## src/rtl/led_pkg.sv

```systemverilog
// Shared types and helpers for the front-panel LED indicator bank.
package led_pkg;

   typedef enum logic [1:0] {
      MODE_OFF     = 2'd0,
      MODE_STRETCH = 2'd1,
      MODE_LATCH   = 2'd2,
      MODE_BLINK   = 2'd3
   } led_mode_t;

   localparam int NCH_DEF         = 4;
   localparam int TIMER_BITS_DEF  = 8;
   localparam int BLINK_TICKS_DEF = 25;
   localparam int LAMP_TICKS_DEF  = 50;

   function automatic logic led_ind(
      input led_mode_t m,
      input logic      run,
      input logic      latch,
      input logic      phase
   );
      logic ind;
      ind = 1'b0;
      unique case (m)
         MODE_OFF:     ind = 1'b0;
         MODE_STRETCH: ind = run;
         MODE_LATCH:   ind = latch;
         MODE_BLINK:   ind = run & phase;
      endcase
      return ind;
   endfunction

endpackage

```

## src/rtl/led_indicator_bank_channel.sv

```systemverilog
// One indicator channel: stretch timer, sticky latch and indication mux.
module led_channel
   import led_pkg::*;
#(
   parameter int TIMER_BITS = TIMER_BITS_DEF
) (
   input  logic      clk,
   input  logic      nrst,
   input  logic      tick_i,
   input  logic      d_i,
   input  logic      clr_i,
   input  led_mode_t mode_i,
   input  logic      phase_i,
   output logic      ind_o
);

   logic [TIMER_BITS-1:0] timer_q, timer_d;
   logic                  latch_q, latch_d;

   // A strobe always reloads, even on a tick cycle.
   always_comb begin
      timer_d = timer_q;
      if (d_i) begin
         timer_d = '1;
      end else if (tick_i && timer_q != '0) begin
         timer_d = timer_q - TIMER_BITS'(1);
      end
   end

   always_comb begin
      latch_d = latch_q;
      if (d_i) begin
         latch_d = 1'b1;
      end else if (clr_i) begin
         latch_d = 1'b0;
      end
   end

   always_ff @(posedge clk or negedge nrst) begin
      if (!nrst) begin
         timer_q <= '0;
         latch_q <= 1'b0;
      end else begin
         timer_q <= timer_d;
         latch_q <= latch_d;
      end
   end

   assign ind_o = led_ind(mode_i, timer_q != '0, latch_q, phase_i);

endmodule

```

## src/rtl/led_indicator_bank.sv

```systemverilog
// Multi-channel LED indicator driver with shared blink timebase and
// power-on lamp test.
module led_indicator_bank
   import led_pkg::*;
#(
   parameter int NCH         = NCH_DEF,
   parameter int TIMER_BITS  = TIMER_BITS_DEF,
   parameter int BLINK_TICKS = BLINK_TICKS_DEF,
   parameter int LAMP_TICKS  = LAMP_TICKS_DEF
) (
   input  logic             clk,
   input  logic             nrst,
   input  logic             tick,
   input  logic [NCH-1:0]   d,
   input  logic [2*NCH-1:0] mode,
   input  logic [NCH-1:0]   clr,
   input  logic             lamp_test,
   output logic [NCH-1:0]   q,
   output logic             lamp_active
);

   localparam int DIV_W  = (BLINK_TICKS > 1) ? $clog2(BLINK_TICKS) : 1;
   localparam int LAMP_W = (LAMP_TICKS > 0) ? $clog2(LAMP_TICKS + 1) : 1;

   localparam logic [DIV_W-1:0]  DIV_MAX  = DIV_W'(BLINK_TICKS - 1);
   localparam logic [LAMP_W-1:0] LAMP_RST = LAMP_W'(LAMP_TICKS);
   localparam logic              LAMP_ON  = (LAMP_TICKS != 0);

   logic [DIV_W-1:0]  div_q, div_d;
   logic              phase_q, phase_d;
   logic [LAMP_W-1:0] lamp_cnt_q, lamp_cnt_d;
   logic              lamp_act_q;
   logic [NCH-1:0]    q_q, ind;

   genvar i;
   for (i = 0; i < NCH; i++) begin : g_ch
      led_channel #(
         .TIMER_BITS(TIMER_BITS)
      ) u_ch (
         .clk    (clk),
         .nrst   (nrst),
         .tick_i (tick),
         .d_i    (d[i]),
         .clr_i  (clr[i]),
         .mode_i (led_mode_t'(mode[2*i +: 2])),
         .phase_i(phase_q),
         .ind_o  (ind[i])
      );
   end

   always_comb begin
      div_d   = div_q;
      phase_d = phase_q;
      if (tick) begin
         if (div_q == DIV_MAX) begin
            div_d   = '0;
            phase_d = ~phase_q;
         end else begin
            div_d = div_q + DIV_W'(1);
         end
      end
   end

   always_comb begin
      lamp_cnt_d = lamp_cnt_q;
      if (tick && lamp_cnt_q != '0) begin
         lamp_cnt_d = lamp_cnt_q - LAMP_W'(1);
      end
   end

   // lamp_active tracks the counter in the same edge it reaches zero.
   always_ff @(posedge clk or negedge nrst) begin
      if (!nrst) begin
         div_q      <= '0;
         phase_q    <= 1'b1;
         lamp_cnt_q <= LAMP_RST;
         lamp_act_q <= LAMP_ON;
         q_q        <= '1;
      end else begin
         div_q      <= div_d;
         phase_q    <= phase_d;
         lamp_cnt_q <= lamp_cnt_d;
         lamp_act_q <= (lamp_cnt_d != '0);
         q_q        <= ind | {NCH{lamp_act_q}} | {NCH{lamp_test}};
      end
   end

   assign q           = q_q;
   assign lamp_active = lamp_act_q;

endmodule
```

## config.mk

```make
export PLATFORM = ihp-sg13g2
export DESIGN_NAME = led_indicator_bank
export DESIGN_NICKNAME = d
export VERILOG_FILES = /design/src/rtl/led_pkg.sv /design/src/rtl/led_indicator_bank_channel.sv /design/src/rtl/led_indicator_bank.sv
export SDC_FILE = /design/constraint.sdc
export NUM_CORES = 1
export LEC_CHECK = 0
export ABC_AREA = 1
export BUFFER_PORTS_ARGS = -buffer_cell sg13g2_buf_2
export CAP_MARGIN = 20
export CORE_UTILIZATION = 47
export CTS_CLUSTER_DIAMETER = 30
export DETAILED_ROUTE_END_ITERATION = 16
export PLACE_DENSITY = 0.72
export SYNTH_ARGS = -nofsm -noshare
export SYNTH_HDL_FRONTEND = slang
export SYNTH_HIERARCHICAL = 1
export SYNTH_SLANG_ARGS = --single-unit
```

## constraint.sdc

```tcl
create_clock -name clk -period 2.15 [get_ports clk]
set_input_delay 0.645 -clock clk [delete_from_list [all_inputs] [get_ports clk]]
set_output_delay 0.645 -clock clk [all_outputs]
set_load 0.01 [all_outputs]
```

==> impl_metrics.csv, run 1 <==
group,metric,value,unit
outcome,status,"complete, no violations",
floorplan,coreArea,10000,sq um
pwr,seqPwrFrac,0.691,
min_path,min_path_cells,1,
clock_tree,numCtsBuffers,9,
synthesis,yosysTopAreaCellShare,0.526,
min_path,hold_path_end,"div_q[4]",
route,drc,0,
sta,fmax,765,MHz
worst_setup_path,reg2reg_setup_slack,980,ps
synthesis,synth_common_cells,"nand2_1, nand3_1, dfrbpq_1",
synthesis,syn_nets,352,
cells_and_area,drive_gt1_frac,0.137,
cells_and_area,fin_area,5360,sq um
clock_tree,holdBufCountCts,0,
synthesis,muxShareOfSynthArea,0,
pwr,p_comb_frac,0.145,
synthesis,ys_warn_count,7,
grt,grt_antenna_before_repair,0,
route,drt-total-wl,7330,microns
place,place_ws,606,ps
pwr,intPower,1.77,mW
synthesis,synth_area_leaders,"dfrbpq_1, nand3_1, nand2_1",
sta,rsz0062_at_grt,"no",
floorplan,ioPinCount,25,
min_path,worst_hold_startpoint,"div_q[4]",
floorplan,start_util,0.493,
synthesis,synth_simple_gate_area_share,0.329,
synthesis,synth_cell_types,21,
synthesis,syn_avg_cell_area,14.9,sq um
floorplan,die_w,137,microns
clock_tree,clkTransAtPathRegs,50,ps
pwr,p_total,2.22,mW
clock_tree,clock_sinks,53,
worst_setup_path,rr_startpoint,"g_ch[1].u_ch/timer_q[0]",
clock_tree,cts_tree,"built",
clock_tree,post_cts.repair.setup_buffers,0,
sta,min_period_over_period,0.608,
worst_setup_path,cp-start-kind,"input pin",
clock_tree,cts_resized,0,
place,portBuffers,24,
sta,setup_violations,0,
floorplan,taps,0,
grt,grt_use_total,0.0557,
grt,grt_pass1_wl,12400,microns
pwr,clkPwrFrac,0.165,
pwr,p_sw_frac,0.205,
sta,hold_ws,290,ps
synthesis,synth_comb_area_leader,"simple AND/OR/NAND/NOR gates",
route,drt_iter0_drc,175,
cells_and_area,fill_cells,580,
synthesis,synth_xor_area_frac,0.0206,
worst_setup_path,rr_endpoint,"g_ch[1].u_ch/timer_q[3]",
pwr,power_density,414,nW/um^2
route,via_count,2212,
grt,grt_pass1_vias,2236,
sta,finalClockSkew,4.21,ps
grt,grtUsagemetal3,0.0914,
worst_setup_path,crit_type,"input pin to flop",
cells_and_area,final_util,0.536,
sta,drv_fanout,0,
worst_setup_path,worstPathArrival,1420,ps
floorplan,dieArea,18900,sq um
clock_tree,h-tree-depth,3,
sta,fin_ws,843,ps
synthesis,synth_compound_area_frac,0.0581,
sta,hold_violations,0,
sta,setup_tns,0,ps
cells_and_area,area_growth,8.68,%
cells_and_area,final_cell_count_no_fill,380,
route,dr.pass1.iters,4,
sta,period_needed,1310,ps
sta,relSlewSlack,0.894,
route,detail-route-antenna-nets,0,
sta,slew_violations,0,
pwr,max-vdd-ir-drop,0.00378,V
sta,tightest_slew,265,ps
worst_setup_path,critPathCaptureType,"flop",
grt,use_metal2,0.137,
flow_run,max_cap_violations,0,
grt,grt.metal4_usage,0,
grt,grt_overflow,0,
place,place_area,5220,sq um
route,vias_per_cell,5.82,
cells_and_area,diodes,0,
pwr,power.leakage,311,nW
floorplan,die_h,137,microns
synthesis,synth_cells,332,
route,wl_per_cell,19.3,microns
synthesis,synth_area,4940,sq um
grt,gr-max-usage-layer,"Metal2",
grt,grt_max_degree,9,
synthesis,ys_ff_latch,53,
place,dp.cells,368,
cells_and_area,fin_nets,399,
synthesis,synth_seq_area_share,0.526,
synthesis,synth_ff_type,"dfrbpq_1",
place,dp_hpwl,5650,microns
min_path,hold_path_class,"flop to flop",
synthesis,synth_area_leader_cell,"dfrbpq_1",
clock_tree,clockBufferDepth,2,
clock_tree,clk_latency,230,ps
worst_setup_path,reg2regPathDepth,8,
worst_setup_path,critPathRequiredTime,2270,ps
worst_setup_path,critical_path.max_fanout,8,
clock_tree,cts-root-buf,"buf_4",
pwr,switching_power,0.456,mW
synthesis,synth.most_common_cell,"nand2_1",
place,place_congestion,0.489,
floorplan,rows,26,
==> area by class of cell <==
class                      instances  area (sq um)  share of cell area
timing repair buffer              41           341              0.0636
clock buffer                       9           131              0.0244
clock inverter                     3          16.3             0.00304
multi-input combinational        226          2010               0.375
sequential                        53          2600               0.484
inverter                          48           267              0.0497
==> power groups by stage <==
stage / sequential, mW / combinational [mW] / clock, mW
6_report: 1.53 / 0.322 / 0.366
5_1_grt: 1.55 / 0.366 / 0.415
4_1_cts: 1.53 / 0.322 / 0.379
3_5_place_dp: 1.55 / 0.321 / 0
3_3_place_gp: 1.55 / 0.311 / 0
2_1_floorplan: 1.54 / 0.232 / 0
==> flip-flops by register name, summed over array words and instances, names as in the netlist <==
name / flops
div_q: 5
lamp_cnt_q: 6
q: 4
lamp_active: 1
phase_q: 1
g_ch.u_ch/latch_q: 4
g_ch.u_ch/timer_q: 32
==> cells in the final DEF, fill, tap and decap left out <==
master	netlist	final
nand2_1	69	69
nand3_1	66	66
dfrbpq_1	53	53
inv_1	47	50
buf_2	4	24
o21ai_1	20	20
buf_1	0	17
nor2_1	16	16
buf_4	0	9
nand2_2	8	8
nor3_1	7	7
xnor2_1	7	7
nand4_1	6	6
a21oi_1	6	6
nand2b_1	5	5
nor2_2	4	4
nor2b_2	4	4
a21o_1	4	4
nor3_2	2	2
inv_4	1	1
nor4_1	1	1
nor2b_1	1	1
==> per-layer routing <==
layer | vias to the layer above | part of all wire | routed length (microns)
Metal3 | 30 | 0.47 | 3410
Metal1 | 1221 | - | -
Metal5 | - | 0 | 0
Metal2 | 961 | 0.52 | 3810
Metal4 | 0 | 0.014 | 105
==> worst max-delay path by stage <==
stage | startpoint | endpoint | slack (ps) | cells after the start
floorplan | tick | div_q[4] | 910 | 7
global placement | tick | g_ch[2].u_ch/timer_q[6] | 640 | 7
detailed placement | tick | lamp_cnt_q[1] | 610 | 5
CTS | tick | lamp_cnt_q[1] | 840 | 5
global route | tick | lamp_cnt_q[1] | 750 | 5
finish | tick | lamp_cnt_q[1] | 840 | 5
==> critical path, cell delays in order <==
cell	delay [ps]
buf_2	90
buf_1	170
buf_1	190
nand3_1	190
xnor2_1	130
==> cells by family (layout without fill, tap and decap cells) <==
kind of cell | count (synthesis) | count (layout)
XOR/XNOR | 7 | 7
buffers and inverters | 53 | 101
flip-flops | 53 | 53
AO/OA/AOI/OAI | 30 | 30
AND/OR/NAND/NOR | 189 | 189
(Power assumes the default switching activity.)
==> inputs of run 2 (changes only) <==
--- a/config.mk
+++ b/config.mk
@@ -11,7 +11,7 @@
 export CORE_UTILIZATION = 47
 export CTS_CLUSTER_DIAMETER = 30
 export DETAILED_ROUTE_END_ITERATION = 16
-export PLACE_DENSITY = 0.72
+export PLACE_DENSITY = 0.75
 export SYNTH_ARGS = -nofsm -noshare
 export SYNTH_HDL_FRONTEND = slang
 export SYNTH_HIERARCHICAL = 1
==> constraint.sdc (replaced) <==
create_clock -name clk -period 1.2 [get_ports clk]
set_input_delay 0.36 -clock clk [delete_from_list [all_inputs] [get_ports clk]]
set_output_delay 0.36 -clock clk [all_outputs]
set_load 0.01 [all_outputs]
==> impl_metrics.csv, run 2 (synthesized netlist as in run 1, its figures left out) <==
group,metric,value,unit
outcome,status,"complete, no violations",
route,drt-total-wl,7950,microns
min_path,min_path_cells,2,
cells_and_area,reg_top3,"g_ch.u_ch/timer_q (32), lamp_cnt_q (6), div_q (5)",
pwr,clkPwrFrac,0.163,
grt,grt_antenna_before_repair,0,
worst_setup_path,critPathRequiredTime,1320,ps
worst_setup_path,crit_type,"flop to flop",
clock_tree,h-tree-depth,3,
sta,tightest_slew,255,ps
floorplan,die_h,137,microns
min_path,hold_path_class,"input pin to flop",
grt,grt_max_degree,9,
cells_and_area,diodes,0,
sta,drv_fanout,0,
sta,fin_ws,66.1,ps
route,wl_per_cell,19.9,microns
place,portBuffers,24,
cells_and_area,final_common_cell,"nand3_1",
sta,finalClockSkew,2.53,ps
worst_setup_path,rr_startpoint,"g_ch[3].u_ch/timer_q[1]",
place,dp_hpwl,6090,microns
clock_tree,holdBufCountCts,0,
sta,rsz0062_at_grt,"yes",
route,detail-route-antenna-nets,0,
floorplan,coreArea,10000,sq um
cells_and_area,fin_area,5560,sq um
cells_and_area,drive_gt1_frac,0.173,
floorplan,dieArea,18900,sq um
pwr,p_sw_frac,0.208,
pwr,switching_power,0.835,mW
floorplan,taps,0,
floorplan,start_util,0.493,
cells_and_area,layout_common_cells,"nand3_1, nand2_1, dfrbpq_1, inv_1, buf_2",
cells_and_area,final_cell_count_no_fill,399,
clock_tree,numCtsBuffers,9,
grt,grt_pass1_wl,13000,microns
sta,min_period_over_period,0.945,
route,vias_per_cell,5.77,
worst_setup_path,critical_path.max_fanout,6,
clock_tree,clock_sinks,53,
place,place_ws,37.6,ps
grt,grt_pass1_vias,2273,
sta,fmax,882,MHz
clock_tree,clk_latency,230,ps
floorplan,die_w,137,microns
floorplan,rows,26,
pwr,p_comb_frac,0.151,
route,dr.pass1.iters,4,
cells_and_area,fill_cells,553,
worst_setup_path,startpoint,"g_ch[3].u_ch/timer_q[1]",
pwr,intPower,3.18,mW
pwr,seqPwrFrac,0.685,
flow_run,max_cap_violations,0,
cells_and_area,largest_register_ffs,32,
route,drt_iter0_drc,159,
sta,relSlewSlack,0.898,
cells_and_area,fin_nets,418,
place,place_congestion,0.491,
place,dp.cells,378,
worst_setup_path,reg2regPathDepth,8,
clock_tree,cts-root-buf,"buf_4",
route,drc,0,
pwr,power_density,722,nW/um^2
sta,slew_violations,0,
pwr,max-vdd-ir-drop,0.00538,V
clock_tree,clockBufferDepth,2,
worst_setup_path,critPathCaptureType,"flop",
cells_and_area,top_register,"g_ch.u_ch/timer_q",
worst_setup_path,cp-start-kind,"flop",
grt,grt_use_total,0.0588,
sta,setup_violations,0,
sta,hold_violations,0,
pwr,power.leakage,303,nW
clock_tree,cts_tree,"built",
clock_tree,clkTransAtPathRegs,50,ps
min_path,worst_hold_startpoint,"clr[0]",
grt,grt_overflow,0,
sta,period_needed,1130,ps
pwr,p_total,4.01,mW
route,via_count,2302,
worst_setup_path,worstPathArrival,1260,ps
cells_and_area,area_growth,12.7,%
floorplan,ioPinCount,25,
place,place_area,5320,sq um
## run 2: area by class of cell
class / instances / area [sq um] / area share
flip-flops and latches: 53 / 2600 / 0.467
multi-input cells: 226 / 2030 / 0.365
repair buffers: 60 / 519 / 0.0933
inverters: 48 / 267 / 0.0479
clock buffers: 9 / 131 / 0.0235
clock inverters: 3 / 16.3 / 0.00294
## run 2: power groups by stage
stage,registers [mW],logic [mW],clock network [mW]
2_1_floorplan,2.75,0.416,0
3_3_place_gp,2.77,0.579,0
3_5_place_dp,2.78,0.599,0
4_1_cts,2.75,0.604,0.682
5_1_grt,2.77,0.695,0.747
6_report,2.75,0.608,0.656
## run 2: repair_timing
action	CTS	global route
resized for setup	0	7
hold endpoints to repair	0	0
setup buffers	0	9
setup endpoints to repair	0	20
## run 2: path summary, 6_finish.rpt
check,slack [ps],to
max in group asynchronous,520,g_ch[2].u_ch/timer_q[6]
max reg2reg,70,g_ch[3].u_ch/timer_q[2]
min in group asynchronous,460,q[0]
min reg2reg,300,g_ch[1].u_ch/latch_q
max,70,g_ch[3].u_ch/timer_q[2]
min,260,g_ch[0].u_ch/latch_q
## run 2: through the flow
| stage | utilization | hold slack, ps | setup TNS, ps |
|---|---|---|---|
| floorplan | - | 262 | 0 |
| global placement | 0.532 | 281 | 0 |
| detailed placement | 0.532 | 284 | 0 |
| CTS | 0.547 | 254 | 0 |
| global route | 0.556 | 237 | -85.5 |
| finish | 0.556 | 262 | 0 |
## run 2: routing by layer
layer / global-route usage / up-vias / routed length (microns)
Metal4: 0 / 0 / 214
Metal2: 0.157 / 1000 / 4300
Metal3: 0.0868 / 43 / 3440
Metal5: 0 / - / 0
Metal1: - / 1259 / -
## run 2: worst max-delay path: stages, from the launching register on
cell      delay (ps)
dfrbpq_2         210
nor2_2            90
nand3_1          160
nor2b_2           80
nand3_1          170
nand2_2          120
nand2_2          110
nand2_2           50
nand2_2           40
==> inputs of run 3 (changes only) <==
--- a/config.mk
+++ b/config.mk
@@ -11,7 +11,8 @@
 export CORE_UTILIZATION = 47
 export CTS_CLUSTER_DIAMETER = 30
 export DETAILED_ROUTE_END_ITERATION = 16
-export PLACE_DENSITY = 0.75
+export MAX_ROUTING_LAYER = Metal4
+export PLACE_DENSITY = 0.72
 export SYNTH_ARGS = -nofsm -noshare
 export SYNTH_HDL_FRONTEND = slang
 export SYNTH_HIERARCHICAL = 1
==> constraint.sdc (replaced) <==
create_clock -name clk -period 1.35 [get_ports clk]
set_input_delay 0.405 -clock clk [delete_from_list [all_inputs] [get_ports clk]]
set_output_delay 0.405 -clock clk [all_outputs]
set_load 0.01 [all_outputs]
==> impl_metrics.csv, run 3 (synthesized netlist as in run 1, its figures left out) <==
group,metric,value,unit
worst_setup_path,critical_path.max_fanout,6,
cells_and_area,final_cell_count_no_fill,384,
worst_setup_path,critical_path.cell_chain,"nor2_2, nand3_1, nor2b_2, nand3_1, nand2_2, nand2_2, nand2_1, nand2_1",
min_path,hold_path_end,"div_q[4]",
floorplan,ioPinCount,25,
clock_tree,post_cts.repair.setup_buffers,0,
clock_tree,holdBufCountCts,0,
clock_tree,clockBufferDepth,2,
grt,grt_pass1_wl,12600,microns
clock_tree,numCtsBuffers,9,
clock_tree,cts_resized,0,
worst_setup_path,cp_slowest_stage_delay,230,ps
cells_and_area,area_growth,9.85,%
worst_setup_path,critPathRequiredTime,1470,ps
worst_setup_path,crit_type,"flop to flop",
route,dr.pass1.iters,4,
grt,grt_pass1_vias,2275,
sta,setup_violations,0,
cells_and_area,fin_nets,403,
place,place_congestion,0.607,
worst_setup_path,worstPathArrival,1280,ps
floorplan,die_w,137,microns
sta,setup_tns,0,ps
min_path,min_path_cells,1,
floorplan,rows,26,
clock_tree,clk_latency,240,ps
pwr,p_total,3.55,mW
grt,grt_max_degree,9,
place,portBuffers,24,
route,drc,0,
worst_setup_path,cp-start-kind,"flop",
cells_and_area,final_common_cell,"nand2_1",
sta,drv_fanout,0,
sta,tightest_slew,279,ps
sta,fmax,860,MHz
route,vias_per_cell,5.86,
cells_and_area,drive_gt1_frac,0.156,
sta,finalClockSkew,6.95,ps
place,dp.cells,371,
outcome,status,"complete, no violations",
worst_setup_path,cp_num_buf_inv,0,
cells_and_area,layout_common_cells,"nand2_1, nand3_1, dfrbpq_1, inv_1, buf_2",
pwr,max-vdd-ir-drop,0.00472,V
cells_and_area,fill_cells,584,
floorplan,start_util,0.493,
sta,hold_violations,0,
clock_tree,clkTransAtPathRegs,50,ps
pwr,power.leakage,308,nW
route,drt-total-wl,7430,microns
sta,relSlewSlack,0.889,
route,drt_iter0_drc,168,
clock_tree,clock_sinks,53,
worst_setup_path,slowest_stage,"dfrbpq_1",
sta,period_needed,1160,ps
route,via_count,2250,
floorplan,dieArea,18900,sq um
clock_tree,cts-root-buf,"buf_4",
cells_and_area,fin_area,5420,sq um
worst_setup_path,cp_top_family,"simple AND/OR/NAND/NOR gates",
cells_and_area,reg_top3,"g_ch.u_ch/timer_q (32), lamp_cnt_q (6), div_q (5)",
worst_setup_path,rr_startpoint,"g_ch[0].u_ch/timer_q[0]",
pwr,power_density,655,nW/um^2
grt,grt_antenna_before_repair,0,
worst_setup_path,reg2reg_setup_slack,190,ps
cells_and_area,top_register,"g_ch.u_ch/timer_q",
grt,grt_use_total,0.0803,
cells_and_area,diodes,0,
min_path,worst_hold_startpoint,"div_q[4]",
floorplan,die_h,137,microns
clock_tree,h-tree-depth,3,
floorplan,coreArea,10000,sq um
flow_run,max_cap_violations,0,
route,wl_per_cell,19.4,microns
sta,min_period_over_period,0.861,
clock_tree,cts_tree,"built",
sta,rsz0062_at_grt,"no",
worst_setup_path,critPathCaptureType,"flop",
cells_and_area,largest_register_ffs,32,
floorplan,taps,0,
min_path,hold_path_class,"flop to flop",
route,detail-route-antenna-nets,0,
place,dp_hpwl,5820,microns
worst_setup_path,reg2regPathDepth,8,
grt,grt_overflow,0,
worst_setup_path,rr_endpoint,"g_ch[0].u_ch/timer_q[2]",
sta,slew_violations,0,
place,place_area,5270,sq um
## run 3: power by group
part	internal, mW	switching [mW]	total [mW]
logic	0.228	0.291	0.519
registers	2.34	0.109	2.45
clock network	0.253	0.332	0.585
total	2.82	0.732	3.55
## run 3: per-layer routing
metal   share of wire  up-vias  track usage  wire, microns
Metal2           0.52      984        0.140           3890
Metal3           0.46       30       0.0959           3420
Metal4          0.017        0            0            125
Metal1              -     1236            -              -
Metal5              0        -            -              0
## run 3: worst max path at each step
| stage | end | slack [ps] | depth (start not counted) | from |
|---|---|---|---|---|
| after global routing | g_ch[0].u_ch/timer_q[2] | 40 | 8 | g_ch[0].u_ch/timer_q[0] |
| after floorplan | div_q[4] | 350 | 7 | tick |
| after CTS | q[3] | 170 | 7 | g_ch[3].u_ch/timer_q[0] |
| final | g_ch[0].u_ch/timer_q[2] | 190 | 8 | g_ch[0].u_ch/timer_q[0] |
| after global placement | g_ch[2].u_ch/timer_q[3] | 200 | 7 | tick |
| after detailed placement | g_ch[2].u_ch/timer_q[1] | 180 | 6 | tick |
## run 3: through the flow
| step | hold slack (ps) | util | setup WS (ps) |
|---|---|---|---|
| finish | 298 | 0.542 | 188 |
| detailed placement | 283 | 0.527 | 176 |
| floorplan | 262 | - | 351 |
| global placement | 276 | 0.527 | 197 |
| CTS | 291 | 0.541 | 168 |
| global route | 275 | 0.542 | 36.9 |
## run 3: area by class of cell
type | instances | area, sq um | share of cell area
Clock buffer | 9 | 131 | 0.0241
Clock inverter | 3 | 16.3 | 0.00301
Inverter | 48 | 267 | 0.0492
Multi-Input combinational cell | 226 | 2010 | 0.371
Sequential cell | 53 | 2600 | 0.479
Timing Repair Buffer | 45 | 399 | 0.0736
## run 3: worst register-to-register path, stage by stage, from the launching register on
cell      delay [ps]
dfrbpq_1         230
nor2_2            90
nand3_1          150
nor2b_2           90
nand3_1          210
nand2_2          120
nand2_2           80
nand2_1           40
nand2_1           40
